This design was run with modified .lib files in place of the original ASAP7 PDK's. Gate delays, capacitances and power were changed (see the excerpt below), so these are not the results of the original ASAP7. The PDK's .lef, .gds and wire RC files are unchanged.

## src/rtl/vga_flag_sequencer.sv

```systemverilog
// vga_flag_sequencer
// Chooses the flag index shown by the VGA pattern generator. The index advances
// automatically after a programmable number of frames, or when the next/prev
// buttons are pressed. Each change can run a frame-paced fade-out, swap and
// fade-in, so the pixel datapath only has to scale its RGB output by fade_level.
module vga_flag_sequencer #(
    parameter int NUM_FLAGS = 16,
    parameter int FLAG_W    = 4,
    parameter int DWELL_W   = 8,
    parameter int FADE_MAX  = 7
) (
    input  logic                              clk,
    input  logic                              rst,
    input  logic                              frame_start,
    input  logic                              btn_next,
    input  logic                              btn_prev,
    input  logic                              auto_en,
    input  logic                              fade_en,
    input  logic [DWELL_W-1:0]                dwell_frames,
    output logic [FLAG_W-1:0]                 flag_sel,
    output logic [$clog2(FADE_MAX+1)-1:0]     fade_level,
    output logic                              flag_changed,
    output logic                              busy
);

    localparam int FW = $clog2(FADE_MAX + 1);

    localparam logic [1:0] SHOW     = 2'd0;
    localparam logic [1:0] FADE_OUT = 2'd1;
    localparam logic [1:0] SWAP     = 2'd2;
    localparam logic [1:0] FADE_IN  = 2'd3;

    localparam logic [FW-1:0]     FADE_FULL = FW'(FADE_MAX);
    localparam logic [FLAG_W-1:0] FLAG_LAST = FLAG_W'(NUM_FLAGS - 1);

    // Steps the flag index one place forward (dir=1) or back (dir=0), wrapping
    // at both ends of the flag range rather than at the counter width.
    function automatic logic [FLAG_W-1:0] step_flag(input logic [FLAG_W-1:0] cur,
                                                    input logic              dir);
        logic [FLAG_W-1:0] res;
        if (dir == 1'b1) begin
            if (cur == FLAG_LAST) begin
                res = {FLAG_W{1'b0}};
            end else begin
                res = cur + FLAG_W'(1);
            end
        end else begin
            if (cur == {FLAG_W{1'b0}}) begin
                res = FLAG_LAST;
            end else begin
                res = cur - FLAG_W'(1);
            end
        end
        return res;
    endfunction

    logic [1:0]         state_r;
    logic [FLAG_W-1:0]  flag_sel_r;
    logic [FW-1:0]      fade_level_r;
    logic               flag_changed_r;
    logic               busy_r;
    logic               dir_r;
    logic [DWELL_W-1:0] dwell_cnt_r;
    logic               btn_next_q_r;
    logic               btn_prev_q_r;

    logic [1:0]         state_nxt_s;
    logic [FLAG_W-1:0]  flag_nxt_s;
    logic [FW-1:0]      level_nxt_s;
    logic               changed_nxt_s;
    logic               dir_nxt_s;
    logic [DWELL_W-1:0] cnt_nxt_s;
    logic [DWELL_W:0]   cnt_inc_s;
    logic               auto_req_s;
    logic               nxt_e_s;
    logic               prv_e_s;
    logic               man_req_s;

    // Rising-edge detection; simultaneous next and prev cancel each other, and
    // edges outside SHOW are simply dropped.
    assign nxt_e_s   = btn_next & ~btn_next_q_r;
    assign prv_e_s   = btn_prev & ~btn_prev_q_r;
    assign man_req_s = (state_r == SHOW) && ((nxt_e_s ^ prv_e_s) == 1'b1);
    assign cnt_inc_s = {1'b0, dwell_cnt_r} + {{DWELL_W{1'b0}}, 1'b1};

    // Dwell counter: counts frames while showing a flag and raises the auto request
    // on the frame that reaches dwell_frames; a counter left above a lowered
    // dwell_frames clears instead of wrapping.
    always_comb begin
        auto_req_s = 1'b0;
        cnt_nxt_s  = dwell_cnt_r;
        if (auto_en == 1'b0) begin
            cnt_nxt_s = {DWELL_W{1'b0}};
        end else if (state_r != SHOW) begin
            cnt_nxt_s = dwell_cnt_r;
        end else if (dwell_frames == {DWELL_W{1'b0}}) begin
            cnt_nxt_s = {DWELL_W{1'b0}};
        end else if (frame_start == 1'b1) begin
            if (cnt_inc_s == {1'b0, dwell_frames}) begin
                auto_req_s = 1'b1;
                cnt_nxt_s  = {DWELL_W{1'b0}};
            end else if (cnt_inc_s > {1'b0, dwell_frames}) begin
                cnt_nxt_s = {DWELL_W{1'b0}};
            end else begin
                cnt_nxt_s = cnt_inc_s[DWELL_W-1:0];
            end
        end else begin
            cnt_nxt_s = dwell_cnt_r;
        end
        if (man_req_s == 1'b1) begin
            cnt_nxt_s = {DWELL_W{1'b0}};
        end else begin
            cnt_nxt_s = cnt_nxt_s;
        end
    end

    // Transition sequencer: the flag index changes on entry to SWAP so that
    // flag_changed and the new flag_sel appear in the same cycle.
    always_comb begin
        state_nxt_s   = state_r;
        flag_nxt_s    = flag_sel_r;
        level_nxt_s   = fade_level_r;
        changed_nxt_s = 1'b0;
        dir_nxt_s     = dir_r;
        case (state_r)
            SHOW: begin
                if ((man_req_s | auto_req_s) == 1'b1) begin
                    // A manual press overrides the direction of a coincident auto request.
                    dir_nxt_s = man_req_s ? nxt_e_s : 1'b1;
                    if (fade_en == 1'b1) begin
                        state_nxt_s = FADE_OUT;
                    end else begin
                        state_nxt_s   = SWAP;
                        flag_nxt_s    = step_flag(flag_sel_r, dir_nxt_s);
                        changed_nxt_s = 1'b1;
                    end
                end else begin
                    state_nxt_s = SHOW;
                end
            end
            FADE_OUT: begin
                if (frame_start == 1'b1) begin
                    if (fade_level_r == {FW{1'b0}}) begin
                        state_nxt_s   = SWAP;
                        flag_nxt_s    = step_flag(flag_sel_r, dir_r);
                        changed_nxt_s = 1'b1;
                    end else begin
                        level_nxt_s = fade_level_r - FW'(1);
                    end
                end else begin
                    state_nxt_s = FADE_OUT;
                end
            end
            SWAP: begin
                // An instant swap never dimmed, so it returns straight to SHOW.
                if (fade_level_r != FADE_FULL) begin
                    state_nxt_s = FADE_IN;
                end else begin
                    state_nxt_s = SHOW;
                end
            end
            FADE_IN: begin
                if (frame_start == 1'b1) begin
                    if (fade_level_r == FADE_FULL) begin
                        state_nxt_s = SHOW;
                    end else begin
                        level_nxt_s = fade_level_r + FW'(1);
                    end
                end else begin
                    state_nxt_s = FADE_IN;
                end
            end
            default: begin
                state_nxt_s = SHOW;
                level_nxt_s = FADE_FULL;
            end
        endcase
    end

    // State and output registers; busy is registered from the next state so it
    // tracks state != SHOW without a combinational output path.
    always_ff @(posedge clk or posedge rst) begin
        if (rst) begin
            state_r        <= SHOW;
            flag_sel_r     <= {FLAG_W{1'b0}};
            fade_level_r   <= FADE_FULL;
            flag_changed_r <= 1'b0;
            busy_r         <= 1'b0;
            dir_r          <= 1'b1;
            dwell_cnt_r    <= {DWELL_W{1'b0}};
            btn_next_q_r   <= 1'b0;
            btn_prev_q_r   <= 1'b0;
        end else begin
            state_r        <= state_nxt_s;
            flag_sel_r     <= flag_nxt_s;
            fade_level_r   <= level_nxt_s;
            flag_changed_r <= changed_nxt_s;
            busy_r         <= (state_nxt_s != SHOW);
            dir_r          <= dir_nxt_s;
            dwell_cnt_r    <= cnt_nxt_s;
            btn_next_q_r   <= btn_next;
            btn_prev_q_r   <= btn_prev;
        end
    end

    assign flag_sel     = flag_sel_r;
    assign fade_level   = fade_level_r;
    assign flag_changed = flag_changed_r;
    assign busy         = busy_r;

endmodule

```

## config.mk

```make
export PLATFORM = asap7
export DESIGN_NAME = vga_flag_sequencer
export DESIGN_NICKNAME = d
export VERILOG_FILES = /design/src/rtl/vga_flag_sequencer.sv
export SDC_FILE = /design/constraint.sdc
export NUM_CORES = 1
export LEC_CHECK = 0
export BC_NLDM_LIB_FILES = /design/modified/asap7sc7p5t_AO_RVT_FF_nldm_211120.lib /design/modified/asap7sc7p5t_INVBUF_RVT_FF_nldm_220122.lib /design/modified/asap7sc7p5t_OA_RVT_FF_nldm_211120.lib /design/modified/asap7sc7p5t_SIMPLE_RVT_FF_nldm_211120.lib /design/modified/asap7sc7p5t_SEQ_RVT_FF_nldm_220123.lib
export BUFFER_PORTS_ARGS = -buffer_cell BUFx4_ASAP7_75t_R
export CAP_MARGIN = 30
export CORE_ASPECT_RATIO = 1.25
export CORE_MARGIN = 1
export CORE_UTILIZATION = 40
export CORNER = BC
export CTS_CLUSTER_DIAMETER = 50
export CTS_CLUSTER_SIZE = 25
export DETAILED_ROUTE_END_ITERATION = 12
export PLACE_DENSITY = 0.57
export SETUP_SLACK_MARGIN = 10.0
export SLEW_MARGIN = 5
export SYNTH_ARGS = -nofsm -noshare
export SYNTH_HDL_FRONTEND = slang
export SYNTH_SLANG_ARGS = --single-unit
```

## constraint.sdc

```tcl
# times in ps, capacitances in fF
create_clock -name clk -period 292 [get_ports clk]
set_clock_uncertainty 5 [all_clocks]
set_input_delay 29.2 -clock clk [delete_from_list [all_inputs] [get_ports clk]]
set_output_delay 29.2 -clock clk [all_outputs]
set_load 2 [all_outputs]
```

## asap7_excerpts/config.mk

```make
# From asap7/config.mk (excerpt)
# The design's config.mk overrides what is set with ?=.
export DONT_USE_CELLS          = *x1p*_ASAP7* *xp*_ASAP7*
export DONT_USE_CELLS          += SDF* ICG*
export IO_PLACER_H             ?= M4
export IO_PLACER_V             ?= M5
export PLACE_DENSITY ?= 0.60
export MIN_ROUTING_LAYER       ?= M2
export MIN_CLK_ROUTING_LAYER   ?= M4
export MAX_ROUTING_LAYER       ?= M7
```

## asap7_excerpts/tech.lef

```lef
# From asap7/lef/asap7_tech_1x_201209.lef (excerpt)
LAYER M2
  TYPE ROUTING ;
  DIRECTION HORIZONTAL ;
  WIDTH 0.018 ;
  PITCH 0.045 0.036 ;
END M2
LAYER M3
  TYPE ROUTING ;
  DIRECTION VERTICAL ;
  PITCH 0.036 ;
  WIDTH 0.018 ;
END M3
LAYER M4
  TYPE ROUTING ;
  DIRECTION HORIZONTAL ;
  PITCH 0.048 ;
  WIDTH 0.024 ;
END M4
LAYER M5
  TYPE ROUTING ;
  DIRECTION VERTICAL ;
  PITCH 0.048 ;
  WIDTH 0.024 ;
END M5
LAYER M6
  TYPE ROUTING ;
  DIRECTION HORIZONTAL ;
  PITCH 0.064 ;
  WIDTH 0.032 ;
END M6
LAYER M7
  TYPE ROUTING ;
  DIRECTION VERTICAL ;
  PITCH 0.064 ;
  WIDTH 0.032 ;
  TYPE ROUTING ;
  DIRECTION VERTICAL ;
END M7
# From asap7/lef/asap7sc7p5t_28_R_1x_220121a.lef (excerpt)
SITE asap7sc7p5t
  CLASS CORE ;
  SIZE 0.054 BY 0.270 ;
END asap7sc7p5t
```

## asap7_excerpts/setRC.tcl

```tcl
# From asap7/setRC.tcl (excerpt)
# kohm/um and fF/um, for estimates until the routed wires are extracted.
set_layer_rc -layer M2 -resistance 4.62311E-02 -capacitance 1.84542E-01
set_layer_rc -layer M3 -resistance 3.63251E-02 -capacitance 1.53955E-01
set_layer_rc -layer M4 -resistance 2.03083E-02 -capacitance 1.89434E-01
set_layer_rc -layer M5 -resistance 1.93005E-02 -capacitance 1.71593E-01
set_layer_rc -layer M6 -resistance 1.18619E-02 -capacitance 1.76146E-01
set_layer_rc -layer M7 -resistance 1.25311E-02 -capacitance 1.47030E-01
set_wire_rc -signal -resistance 3.23151E-02 -capacitance 1.73323E-01
set_wire_rc -clock -resistance 5.13971E-02 -capacitance 1.44549E-01
```

## asap7_excerpts/modified/cells.lib

```liberty
/* modified .lib (not the original values) */
/* An excerpt, not the whole library; the values are the modified ones that the flow read. Cells:
   for some kinds of gate, the type with the most instances after synthesis of the first run. It
   also covers part of the worst setup path after synthesis of the first run. Delay tables are given
   for some arcs of that path, cut to the rows and columns near its slews and loads. Where several
   tables fit an arc's edges, the slowest sets its delay; tables that set no delay on this path are
   left out. Further tables are examples, with their first few index points only. All files have the
   units and conditions of the first. Other cells, attributes and tables are omitted. */
/* /design/modified/asap7sc7p5t_AO_RVT_FF_nldm_211120.lib (modified) */
library (asap7sc7p5t_AO_RVT_FF_nldm_211120) {
  delay_model : table_lookup;
  capacitive_load_unit (1,ff);
  leakage_power_unit : "1pW";
  time_unit : "1ps";
  voltage_unit : "1V";
  nom_voltage : 0.77;
  lu_table_template (delay_template_7x7_x1) {
    variable_1 : input_net_transition;
    variable_2 : total_output_net_capacitance;
  }
  cell (AO21x1_ASAP7_75t_R) {
    area : 0.08748;
    leakage_power () {
      value : 60.6912;
    }
    pin (Y) {
      direction : output;
      function : "(A1 * A2) + (B)";
      max_capacitance : 46.08;
    }
    pin (A1) {
      direction : input;
      capacitance : 0.644808;
    }
    pin (A2) {
      direction : input;
      capacitance : 0.65954;
    }
    pin (B) {
      direction : input;
      capacitance : 0.659842;
    }
  }
  cell (AO221x2_ASAP7_75t_R) {
    area : 0.16038;
    pin (Y) {
      direction : output;
      function : "(A1 * A2) + (B1 * B2) + (C)";
      max_capacitance : 92.16;
      timing () {
        related_pin : "C";
        timing_sense : positive_unate;
        timing_type : combinational;
        when : "(A1 * !A2 * !B1 * !B2)";
        cell_rise (delay_template_7x7_x1) {
          index_1 ("5, 10, 20");
          index_2 ("1.44, 2.88, 5.76");
          values ( \
            "12.9471, 14.9633, 18.445", \
            "14.2464, 16.2592, 19.7904", \
            "16.7214, 18.7215, 22.1982" \
          );
        }
      }
    }
    pin (A1) {
      direction : input;
      capacitance : 0.544902;
    }
    pin (A2) {
      direction : input;
      capacitance : 0.509006;
    }
    pin (B1) {
      direction : input;
      capacitance : 0.593454;
    }
    pin (B2) {
      direction : input;
      capacitance : 0.558616;
    }
    pin (C) {
      direction : input;
      capacitance : 0.555358;
    }
  }
}
/* /design/modified/asap7sc7p5t_INVBUF_RVT_FF_nldm_220122.lib (modified) */
library (asap7sc7p5t_INVBUF_RVT_FF_nldm_211120) {
  lu_table_template (delay_template_7x7_x1) {
    variable_1 : input_net_transition;
    variable_2 : total_output_net_capacitance;
  }
  power_lut_template (power_template_7x7_x1) {
    variable_1 : input_transition_time;
    variable_2 : total_output_net_capacitance;
  }
  cell (BUFx2_ASAP7_75t_R) {
    area : 0.0729;
    leakage_power () {
      value : 83.4995;
    }
    pin (Y) {
      direction : output;
      function : "A";
      max_capacitance : 92.16;
    }
    pin (A) {
      direction : input;
      capacitance : 0.779007;
    }
  }
  cell (BUFx3_ASAP7_75t_R) {
    area : 0.08748;
    pin (Y) {
      direction : output;
      function : "A";
      max_capacitance : 92.16;
      timing () {
        related_pin : "A";
        timing_sense : positive_unate;
        timing_type : combinational;
        cell_fall (delay_template_7x7_x1) {
          index_1 ("20, 40");
          index_2 ("11.52, 23.04");
          values ( \
            "17.1655, 23.1601", \
            "20.4176, 26.4405" \
          );
        }
      }
    }
    pin (A) {
      direction : input;
      capacitance : 0.936243;
    }
  }
  cell (INVx1_ASAP7_75t_R) {
    area : 0.04374;
    leakage_power () {
      value : 23.4837;
    }
    pin (Y) {
      direction : output;
      function : "!A";
      max_capacitance : 46.08;
      timing () {
        related_pin : "A";
        timing_sense : negative_unate;
        timing_type : combinational;
        cell_rise (delay_template_7x7_x1) {
          index_1 ("5, 10, 20");
          index_2 ("0.72, 1.44");
          values ( \
            "3.03736, 4.19227", \
            "3.90171, 5.17572", \
            "5.12494, 6.81721" \
          );
        }
      }
      internal_power () {
        related_pin : "A";
        rise_power (power_template_7x7_x1) {
          index_1 ("5, 10, 20");
          index_2 ("0.72, 1.44");
          values ( \
            "0.10928, 0.112548", \
            "0.105218, 0.107185", \
            "0.106637, 0.107405" \
          );
        }
      }
    }
    pin (A) {
      direction : input;
      capacitance : 0.991388;
    }
  }
}
/* /design/modified/asap7sc7p5t_OA_RVT_FF_nldm_211120.lib (modified) */
library (asap7sc7p5t_OA_RVT_FF_nldm_211120) {
  lu_table_template (delay_template_7x7_x1) {
    variable_1 : input_net_transition;
    variable_2 : total_output_net_capacitance;
  }
  cell (OA21x2_ASAP7_75t_R) {
    area : 0.10206;
    leakage_power () {
      value : 124.313;
    }
    pin (Y) {
      direction : output;
      function : "(A1 * B) + (A2 * B)";
      max_capacitance : 92.16;
    }
    pin (A1) {
      direction : input;
      capacitance : 0.803864;
    }
    pin (A2) {
      direction : input;
      capacitance : 0.843037;
    }
    pin (B) {
      direction : input;
      capacitance : 0.827217;
    }
  }
  cell (OAI21x1_ASAP7_75t_R) {
    area : 0.11664;
    pin (Y) {
      direction : output;
      function : "(!A1 * !A2) + (!B)";
      max_capacitance : 46.08;
      timing () {
        related_pin : "A1";
        timing_sense : negative_unate;
        timing_type : combinational;
        cell_rise (delay_template_7x7_x1) {
          index_1 ("5, 10");
          index_2 ("1.44, 2.88");
          values ( \
            "5.15162, 7.15338", \
            "5.94832, 7.9562" \
          );
        }
      }
    }
    pin (A1) {
      direction : input;
      capacitance : 1.61097;
    }
    pin (A2) {
      direction : input;
      capacitance : 1.4026;
    }
    pin (B) {
      direction : input;
      capacitance : 1.79256;
    }
  }
}
/* /design/modified/asap7sc7p5t_SIMPLE_RVT_FF_nldm_211120.lib (modified) */
library (asap7sc7p5t_SIMPLE_RVT_FF_nldm_250407) {
  lu_table_template (delay_template_7x7) {
    variable_1 : input_net_transition;
    variable_2 : total_output_net_capacitance;
  }
  power_lut_template (power_template_7x7) {
    variable_1 : input_transition_time;
    variable_2 : total_output_net_capacitance;
  }
  cell (AND3x1_ASAP7_75t_R) {
    area : 0.08748;
    cell_leakage_power : 66.4168;
    leakage_power () {
      value : 66.4168;
    }
    pin (Y) {
      direction : output;
      function : "(A * B * C)";
      max_capacitance : 46.08;
      timing () {
        related_pin : "B";
        timing_sense : positive_unate;
        timing_type : combinational;
        cell_fall (delay_template_7x7) {
          index_1 ("5, 10, 20");
          index_2 ("1.44, 2.88");
          values ( \
            "11.8749, 15.1341", \
            "13.4129, 16.6792", \
            "15.9401, 19.2459" \
          );
        }
      }
      internal_power () {
        related_pin : "C";
        rise_power (power_template_7x7) {
          index_1 ("5, 10, 20");
          index_2 ("0.72, 1.44, 2.88");
          values ( \
            "0.362125, 0.371959, 0.383826", \
            "0.351447, 0.361175, 0.373079", \
            "0.34154, 0.347904, 0.358508" \
          );
        }
      }
    }
    pin (A) {
      direction : input;
      capacitance : 0.862385;
    }
    pin (B) {
      direction : input;
      capacitance : 0.80843;
    }
    pin (C) {
      direction : input;
      capacitance : 0.85195;
    }
  }
  cell (MAJx2_ASAP7_75t_R) {
    area : 0.13122;
    cell_leakage_power : 99.2873;
    leakage_power () {
      value : 99.2873;
    }
    pin (Y) {
      direction : output;
      function : "(A * B) + (A * C) + (B * C)";
      max_capacitance : 92.16;
      timing () {
        related_pin : "A";
        timing_sense : positive_unate;
        timing_type : combinational;
        cell_rise (delay_template_7x7) {
          index_1 ("5, 10");
          index_2 ("1.44, 2.88");
          values ( \
            "13.2292, 15.2759", \
            "14.3789, 16.4225" \
          );
        }
      }
    }
    pin (A) {
      direction : input;
      capacitance : 0.805309;
    }
    pin (B) {
      direction : input;
      capacitance : 1.52585;
    }
    pin (C) {
      direction : input;
      capacitance : 1.31401;
    }
  }
  cell (NAND2x1_ASAP7_75t_R) {
    area : 0.08748;
    cell_leakage_power : 52.5764;
    leakage_power () {
      value : 52.5764;
    }
    pin (Y) {
      direction : output;
      function : "(!A) + (!B)";
      max_capacitance : 46.08;
      timing () {
        related_pin : "A";
        timing_sense : negative_unate;
        timing_type : combinational;
        cell_rise (delay_template_7x7) {
          index_1 ("5, 10");
          index_2 ("0.72, 1.44, 2.88");
          values ( \
            "5.66111, 7.12276, 9.96399", \
            "6.85761, 8.32799, 11.1886" \
          );
        }
      }
    }
    pin (A) {
      direction : input;
      capacitance : 1.35951;
    }
    pin (B) {
      direction : input;
      capacitance : 1.36149;
    }
  }
  cell (NOR2x1_ASAP7_75t_R) {
    area : 0.08748;
    cell_leakage_power : 64.6808;
    leakage_power () {
      value : 64.6808;
    }
    pin (Y) {
      direction : output;
      function : "(!A * !B)";
      max_capacitance : 46.08;
      timing () {
        related_pin : "A";
        timing_sense : negative_unate;
        timing_type : combinational;
        cell_rise (delay_template_7x7) {
          index_1 ("5, 10");
          index_2 ("0.72, 1.44");
          values ( \
            "4.39324, 5.61638", \
            "5.18236, 6.44454" \
          );
        }
      }
    }
    pin (A) {
      direction : input;
      capacitance : 1.41627;
    }
    pin (B) {
      direction : input;
      capacitance : 1.43545;
    }
  }
  cell (OR3x1_ASAP7_75t_R) {
    area : 0.08748;
    cell_leakage_power : 87.368;
    leakage_power () {
      value : 87.368;
    }
    pin (Y) {
      direction : output;
      function : "(A) + (B) + (C)";
      max_capacitance : 46.08;
      timing () {
        related_pin : "B";
        timing_sense : positive_unate;
        timing_type : combinational;
        cell_fall (delay_template_7x7) {
          index_1 ("10, 20, 40");
          index_2 ("0.72, 1.44");
          values ( \
            "17.8418, 20.0927", \
            "19.7778, 22.0268", \
            "22.869, 25.192" \
          );
        }
      }
    }
    pin (A) {
      direction : input;
      capacitance : 0.790971;
    }
    pin (B) {
      direction : input;
      capacitance : 0.741956;
    }
    pin (C) {
      direction : input;
      capacitance : 0.781984;
    }
  }
  cell (TIEHIx1_ASAP7_75t_R) {
    area : 0.04374;
    cell_leakage_power : 1.33186;
    leakage_power () {
      value : 1.33186;
    }
    pin (H) {
      direction : output;
      function : "1";
    }
  }
  cell (XOR2x2_ASAP7_75t_R) {
    area : 0.16038;
    cell_leakage_power : 252.352;
    leakage_power () {
      value : 252.352;
    }
    pin (Y) {
      direction : output;
      function : "(A * !B) + (!A * B)";
      max_capacitance : 92.16;
      timing () {
        related_pin : "A";
        timing_sense : non_unate;
        timing_type : combinational;
        cell_rise (delay_template_7x7) {
          index_1 ("5, 10, 20");
          index_2 ("1.44, 2.88, 5.76");
          values ( \
            "17.1338, 19.0513, 22.3156", \
            "18.2221, 20.1427, 23.4064", \
            "20.1149, 22.0372, 25.3028" \
          );
        }
      }
    }
    pin (A) {
      direction : input;
      capacitance : 1.36428;
    }
    pin (B) {
      direction : input;
      capacitance : 1.48198;
    }
  }
}
/* /design/modified/asap7sc7p5t_SEQ_RVT_FF_nldm_220123.lib (modified) */
library (asap7sc7p5t_SEQ_RVT_FF_nldm_220123) {
  lu_table_template (delay_template_7x7) {
    variable_1 : input_net_transition;
    variable_2 : total_output_net_capacitance;
  }
  power_lut_template (passive_power_template_7x1) {
    variable_1 : input_transition_time;
  }
  cell (DFFASRHQNx1_ASAP7_75t_R) {
    area : 0.37908;
    leakage_power () {
      value : 137.283;
    }
    pin (QN) {
      direction : output;
      function : "IQN";
      max_capacitance : 46.08;
      timing () {
        related_pin : "CLK";
        timing_sense : non_unate;
        timing_type : rising_edge;
        cell_fall (delay_template_7x7) {
          index_1 ("5, 10, 20");
          index_2 ("5.76, 11.52");
          values ( \
            "37.2173, 47.471", \
            "38.2304, 48.4837", \
            "40.0818, 50.3333" \
          );
        }
      }
    }
    pin (CLK) {
      direction : input;
      capacitance : 0.598751;
      internal_power () {
        when : "(!D * !RESETN * !SETN * !QN)";
        rise_power (passive_power_template_7x1) {
          index_1 ("5, 10");
          values ( \
            "0.22746, 0.224169" \
          );
        }
      }
    }
    pin (D) {
      direction : input;
      capacitance : 0.741881;
    }
    pin (RESETN) {
      direction : input;
      capacitance : 0.955462;
    }
    pin (SETN) {
      direction : input;
      capacitance : 1.38571;
    }
    ff (IQN,IQNN) {
      clear : "!SETN";
      clocked_on : "CLK";
      next_state : "!D";
      preset : "!RESETN";
    }
  }
}
```

# results with the modified .lib
* Use of the excerpt's cells after synthesis of the first run
** Cells by type
- INVx1 :: number 37, area 1.618 sq um
- DFFASRHQNx1 :: number 22, area 8.340 sq um
- AND3x1 :: number 20, area 1.750 sq um
- OR3x1 :: number 13, area 1.137 sq um
- NOR2x1 :: number 12, area 1.050 sq um
- AO21x1 :: number 11, area 0.962 sq um
- OA21x2 :: number 10, area 1.021 sq um
- NAND2x1 :: number 9, area 0.787 sq um
- OAI21x1 :: number 6, area 0.700 sq um
- BUFx2 :: number 6, area 0.437 sq um
- XOR2x2 :: number 5, area 0.802 sq um
- MAJx2 :: number 2, area 0.262 sq um
- AO221x2 :: number 1, area 0.160 sq um
- BUFx3 :: number 1, area 0.087 sq um
- TIEHIx1 :: number 1, area 0.044 sq um
- types not in the excerpt (21) :: number 75, area 8.996 sq um
- total :: number 231, area 28.154 sq um

* Slew, load and delay along the worst setup path after synthesis of the first run
OpenSTA, ideal clock, no wires.
** Launch
- Path type :: register to register
- Clock arrival at the launching flip-flop :: 0.0 ps
** Arcs
- DFFASRHQNx1 :: pins CLK -> QN, edges rise -> fall, slew at the input 0.0 ps, output load 6.84 fF, cell delay 38.1 ps
- OR5x1 :: pins C -> Y, edges fall -> fall, slew at the input 30.0 ps, output load 4.18 fF, cell delay 40.8 ps
- BUFx3 :: pins A -> Y, edges fall -> fall, slew at the input 25.5 ps, output load 11.79 fF, cell delay 18.2 ps
- OR3x1 :: pins B -> Y, edges fall -> fall, slew at the input 15.0 ps, output load 0.79 fF, cell delay 19.0 ps
- AND3x1 :: pins B -> Y, edges fall -> fall, slew at the input 7.9 ps, output load 1.59 fF, cell delay 13.1 ps
- OAI21x1 :: pins A1 -> Y, edges fall -> rise, slew at the input 9.8 ps, output load 2.72 fF, cell delay 7.7 ps
- OA211x2 :: pins A2 -> Y, edges rise -> rise, slew at the input 11.7 ps, output load 4.76 fF, cell delay 14.4 ps
- AND5x1 :: pins C -> Y, edges rise -> rise, slew at the input 10.8 ps, output load 0.55 fF, cell delay 26.6 ps
- AO221x2 :: pins C -> Y, edges rise -> rise, slew at the input 10.9 ps, output load 0.74 fF, cell delay 13.5 ps
** End of the path
- Arrival :: 191.3 ps
- Data required time :: 277.3 ps
- Path slack :: 85.9 ps

# results with the modified .lib
==> results of run 1 <==
[state kept, by name, summed over array words and instances (netlist names)]
signal and flops:
btn_next_q_r 1, btn_prev_q_r 1, busy 1, dir_r 1
dwell_cnt_r 8, fade_level 3, flag_changed 1, flag_sel 4
state_r 2
[where the power goes]
group	switching (mW)	total (mW)	internal, mW
registers	0.0689	0.162	0.0936
logic	0.168	0.311	0.143
clock network	0.0444	0.0739	0.0295
[cells by family (layout without fill, tap and decap cells)]
logic type      after synthesis  count (layout)  share of synthesized area, %
flops                        22              22                         29.62
compound gates               53              53                         22.42
fa+ha+maj                     2               2                        0.9322
buf+inv                      48              67                         9.581
other cells                   1              22                        0.1554
simple gates                 96              96                         32.16
xor+xnor                      9               9                         5.127
[cell usage after synthesis]
| library cell | number | area [sq um] |
|---|---|---|
| AND4x1 | 10 | 1.021 |
| OR5x1 | 3 | 0.3499 |
| OA222x2 | 1 | 0.1750 |
| AOI21x1 | 3 | 0.3499 |
| AND5x1 | 1 | 0.1166 |
| AO221x2 | 1 | 0.1604 |
| OR2x2 | 7 | 0.6124 |
| AND3x1 | 20 | 1.750 |
| AOI211x1 | 2 | 0.3499 |
| AO211x2 | 1 | 0.2333 |
| NAND3x1 | 1 | 0.1604 |
| AO32x1 | 3 | 0.3499 |
| BUFx6f | 3 | 0.4374 |
| AO21x1 | 11 | 0.9623 |
| AND2x2 | 10 | 0.8748 |
| OA211x2 | 7 | 0.8165 |
| OA31x2 | 1 | 0.2187 |
| OA21x2 | 10 | 1.021 |
| NOR2x1 | 12 | 1.050 |
| AO22x1 | 3 | 0.3937 |
| TIEHIx1 | 1 | 0.04374 |
| BUFx4f | 1 | 0.1166 |
| OR3x1 | 13 | 1.137 |
| BUFx3 | 1 | 0.08748 |
| DFFASRHQNx1 | 22 | 8.340 |
| OR4x1 | 7 | 0.7144 |
| OAI21x1 | 6 | 0.6998 |
| BUFx2 | 6 | 0.4374 |
| NAND2x1 | 9 | 0.7873 |
| XOR2x2 | 5 | 0.8019 |
| XNOR2x2 | 4 | 0.6415 |
| MAJx2 | 2 | 0.2624 |
| NOR3x1 | 3 | 0.4811 |
| AO221x1 | 3 | 0.4374 |
| AOI22x1 | 1 | 0.1458 |
| INVx1 | 37 | 1.618 |
[per-stage QoR]
stage          utilization (%)  worst slack [ps]  power, mW  std cells  hold slack (ps)
3_3_place_gp             47.38             63.55     0.4757        333            26.94
5_1_grt                  48.17             54.30     0.5701        339            6.902
3_5_place_dp             47.38             61.97     0.4750        333            27.26
4_1_cts                  48.06             60.64     0.5491        338           0.1732
2_1_floorplan                -             85.94     0.4290        252            17.62
6_report                 48.17             59.05     0.5475        339            7.072
[final cells by class]
type                       count  area [sq um]
fill                         409         35.46
clock buffer                   4        0.3937
tap                           68         1.983
inverter                      37         1.618
timing repair buffer          26         2.581
multi-input combinational    160         17.07
tie                           22        0.9623
sequential                    22         8.340
[routing by layer]
layer / vias up / GRT usage, %
M3: 93 / 13.88
M2: 1211 / 13.65
M1: 871 / -
M7: - / 0
M4: 16 / 1.385
M5: 0 / 1.641
M6: 0 / 0
[how the worst max path moves through the flow]
| stage | startpoint | slack, ps | end |
|---|---|---|---|
| after floorplan | dwell_cnt_r[2]$_DFFE_PP0P_ | 86 | dwell_cnt_r[1]$_DFFE_PP0P_ |
| after global placement | dwell_cnt_r[0]$_DFFE_PP0P_ | 64 | dwell_cnt_r[1]$_DFFE_PP0P_ |
| after detailed placement | dwell_cnt_r[0]$_DFFE_PP0P_ | 62 | dwell_cnt_r[1]$_DFFE_PP0P_ |
| after CTS | dwell_cnt_r[0]$_DFFE_PP0P_ | 61 | dwell_cnt_r[1]$_DFFE_PP0P_ |
| after global routing | dwell_cnt_r[0]$_DFFE_PP0P_ | 54 | dwell_cnt_r[1]$_DFFE_PP0P_ |
| final | dwell_cnt_r[0]$_DFFE_PP0P_ | 59 | dwell_cnt_r[1]$_DFFE_PP0P_ |
[what timing repair did]
action | in CTS | in global routing
hold endpoints to repair | 1 | 1
endpoints found under the setup margin | 0 | 0
hold buffers | 1 | 1
==> impl_metrics.toml, run 1 <==
[global_route]
grt_usage_pct = 6.341
grt_pass1_vias = 1933
grt_max_degree = 23
grt_pass1_wl_um = 878
grt-ovfl-total = 0

[worst_hold_path]
hold_path_end = "btn_next_q_r$_DFF_PP0_"
worstHoldStart = "btn_next"
holdPathStages = 2
min_path_type = "in2reg"

[worst_setup_path]
ff2ff_path_depth = 7
cp_slowest_stage_delay_ps = 59
cp_max_fo = 12
path_depth = 7
critPathBufInv = 0
crit_required_ps = 312
cp-end-kind = "flip-flop"
arrival_ps = 253
cp_slowest_cell = "OR5x1"
r2r_start = "dwell_cnt_r[0]$_DFFE_PP0P_"
crit_chain = "OR5x1 -> AND4x1 -> OR3x1 -> OR4x1 -> OA211x2 -> AND5x1 -> AO221x2"
r2r_end = "dwell_cnt_r[1]$_DFFE_PP0P_"
critPathLaunchType = "flip-flop"
cp_top_family = "simple AND/OR/NAND/NOR gates"
worstSetupPathType = "reg2reg"
ff2ff_setup_slack_ps = 59

[floorplanning]
die_h_um = 11.38
boundaryPins = 24
die_w_um = 9.503
initial_core_util_pct = 41.16
die_area_sq_um = 108.1
row_count = 34
design.core.area_sq_um = 68.41

[timing]
worst_pin_slew_ps = 107.5
finalHoldViolCount = 0
rsz0062_at_grt = "false"
post-route-min-period_ps = 232.9
finalSetupTns_ps = 0
maxSlewViolCount = 0
setup_viol_count_final = 0
min_period_over_period_pct = 79.78
max_slew_margin_pct = 66.42
max_freq_mhz = 4293

[place]
dpl.hpwl_um = 412.8
place_congestion = 0.5294
io_buffers = 23
placed_area_sq_um = 32.41

[finish]
design_area_sq_um = 32.95
drive_above_1_share_pct = 29.15
area_growth_pct = 17.04
final_common_cell = "INVx1"
mostFrequentLayoutCells = "37 x INVx1, 23 x BUFx4, 22 x DFFASRHQNx1, 22 x TIEHIx1, 20 x AND3x1"
fin_nets = 287
antenna_cells = 0

[status]
outcome = "complete, no violations"

[logic_synthesis]
syn_inst = 231
synth_seq_area_share_pct = 29.62
yosys_warnings = 1
synth_cell_type_count = 36
syn_avg_cell_area_sq_um = 0.1219
ys_ff_latch = 22
syn-cell-area_sq_um = 28.15

[drt]
vias_per_cell = 6.463
via_count = 2191
drc = 0
drt_iter0_markers = 47
wl_um = 540
wl_m2_um = 210
routed.top_layer = "M5"
antenna_left = 0
drtPass1Iterations = 4
m3_length_um = 279
wl_per_cell_um = 1.593
wl_m4_um = 33

[power_and_ir_drop]
leakagePower_nw = 18.20
peakVddDrop_mv = 2.983
powerDensity_nw_per_um2 = 16620

[clock_network]
clkSinkCount = 22
cts.repair.resized = 0
tritoncts = "built"
clk_pin_slew_ps = 24
cts_buffer_depth = 2
clock_latency_ps = 26
root_buffer = "BUFx2"
cts_buffers = 3
h-tree-depth = 1
postCtsSetupBuffers = 0

[job]
maxCapViolations = 0
Power figures use the tool's default switching activity.
==> run 2: changes to the inputs <==
clock period = 222 ps   (was 292 ps; I/O delays follow)
# results with the modified .lib
==> impl_metrics.toml, run 2 (same netlist as run 1, synthesis figures left out) <==
[status]
outcome = "complete, no violations"

[drt]
drt_iter0_markers = 29
wl_per_cell_um = 1.559
wl_m2_um = 200
wl_m4_um = 33
drtPass1Iterations = 4
wl_um = 538
antenna_left = 0
vias_per_cell = 6.351
m3_length_um = 287
via_count = 2191
drc = 0

[floorplanning]
boundaryPins = 24
die_h_um = 11.38
row_count = 34
initial_core_util_pct = 41.16
die_w_um = 9.503
design.core.area_sq_um = 68.41
die_area_sq_um = 108.1

[timing]
finalHoldViolCount = 0
setup_slack_ps = 15.43
min_period_over_period_pct = 93.05
maxSlewViolCount = 0
max_slew_margin_pct = 67.36
setup_viol_count_final = 0
post-route-min-period_ps = 206.6
finalSetupTns_ps = 0
hold_ws_ps = 1.429
max_freq_mhz = 4841
worst_pin_slew_ps = 104.4
rsz0062_at_grt = "false"

[global_route]
grt_pass1_wl_um = 902
grt_pass1_vias = 2099
grt_max_degree = 23
grt-ovfl-total = 0
grt_usage_pct = 6.423

[clock_network]
h-tree-depth = 1
root_buffer = "BUFx2"
tritoncts = "built"
clk_pin_slew_ps = 22
cts_buffers = 3
clkSinkCount = 22
cts_buffer_depth = 2
cts.repair.resized = 0
postCtsSetupBuffers = 0
clock_latency_ps = 25

[finish]
drive_above_1_share_pct = 30.69
antenna_cells = 0
fin_nets = 293
top_register = "dwell_cnt_r"
largest_register_ffs = 8
design_area_sq_um = 33.48
fill_cells = 382
final_common_cell = "INVx1"
mostFrequentLayoutCells = "37 x INVx1, 23 x BUFx4, 22 x DFFASRHQNx1, 22 x TIEHIx1, 20 x AND3x1"
area_growth_pct = 18.90

[power_and_ir_drop]
powerDensity_nw_per_um2 = 22040
power.total_mw = 0.7378
peakVddDrop_mv = 4.052
leakagePower_nw = 18.95

[place]
dpl_worst_slack_ps = 19.79
io_buffers = 23
placed_area_sq_um = 32.94
dpl.hpwl_um = 423.4
place_congestion = 0.5315

[worst_setup_path]
arrival_ps = 226
cp-end-kind = "flip-flop"
worstSetupPathType = "reg2reg"
cp_max_fo = 14
crit_required_ps = 241
critPathLaunchType = "flip-flop"

[worst_hold_path]
min_path_type = "in2reg"

[job]
maxCapViolations = 0
-- run 2: cell types whose count changed in the layout (fill, tap and decap cells not counted), sizes merged --
cell | previous run | this run
BUF | 30 | 36
-- run 2: final timing paths --
path	from	end	slack [ps]	cells past startpoint
setup / recovery	dwell_cnt_r[3]$_DFFE_PP0P_	dwell_cnt_r[1]$_DFFE_PP0P_	15	8
hold / removal	btn_next	btn_next_q_r$_DFF_PP0_	1	2
setup reg to reg	dwell_cnt_r[3]$_DFFE_PP0P_	dwell_cnt_r[1]$_DFFE_PP0P_	15	8
hold reg to reg	fade_level[2]$_DFFE_PP1P_	fade_level[2]$_DFFE_PP1P_	28	1
max in group asynchronous	rst	dir_r$_DFFE_PP1P_	159	2
min in group asynchronous	rst	dwell_cnt_r[4]$_DFFE_PP0P_	21	2
-- run 2: report_power, final --
group / switching, mW / leakage, nW / internal (mW)
sequential: 0.0641 / 1.80 / 0.123
clock: 0.0564 / 0.271 / 0.0388
combinational: 0.253 / 16.9 / 0.202
total: 0.374 / 18.9 / 0.364
-- run 2: layout make-up --
class	instances	area (sq um)	share of cell area [%]
flip-flops and latches	22	8.340	24.91
multi-input cells	160	17.07	51.00
repair buffers	32	3.106	9.277
well taps	68	1.983	5.923
clock buffers	4	0.3937	1.176
inverters	37	1.618	4.834
tie cells	22	0.9623	2.875
-- run 2: critical path, stage by stage, from the launching register on --
cell and delay [ps]:
DFFASRHQNx1 38, OR5x1 31, BUFx3 15, AND4x1 17, OR3x1 18, OR4x1 20, OA211x2 18, AND5x1 17
AO221x2 20
-- run 2: what timing repair did --
action,4_1_cts,5_1_grt
hold buffers,2,0
hold endpoints to repair,2,0
setup endpoints to repair,0,0
-- run 2: stage by stage --
stage	instances	util [%]
after floorplan	252	-
after global placement	339	48.15
after detailed placement	339	48.15
after CTS	345	48.93
after global routing	345	48.93
final	345	48.93
-- run 2: metal layers --
metal / GRT usage [%] / share of wire, % / up-vias
M6: 0 / 0 / 0
M5: 1.761 / 3.2 / 0
M4: 1.462 / 6.1 / 16
M2: 12.83 / 37 / 1206
M7: 0 / 0 / -
M1: - / - / 883
M3: 14.79 / 53 / 86
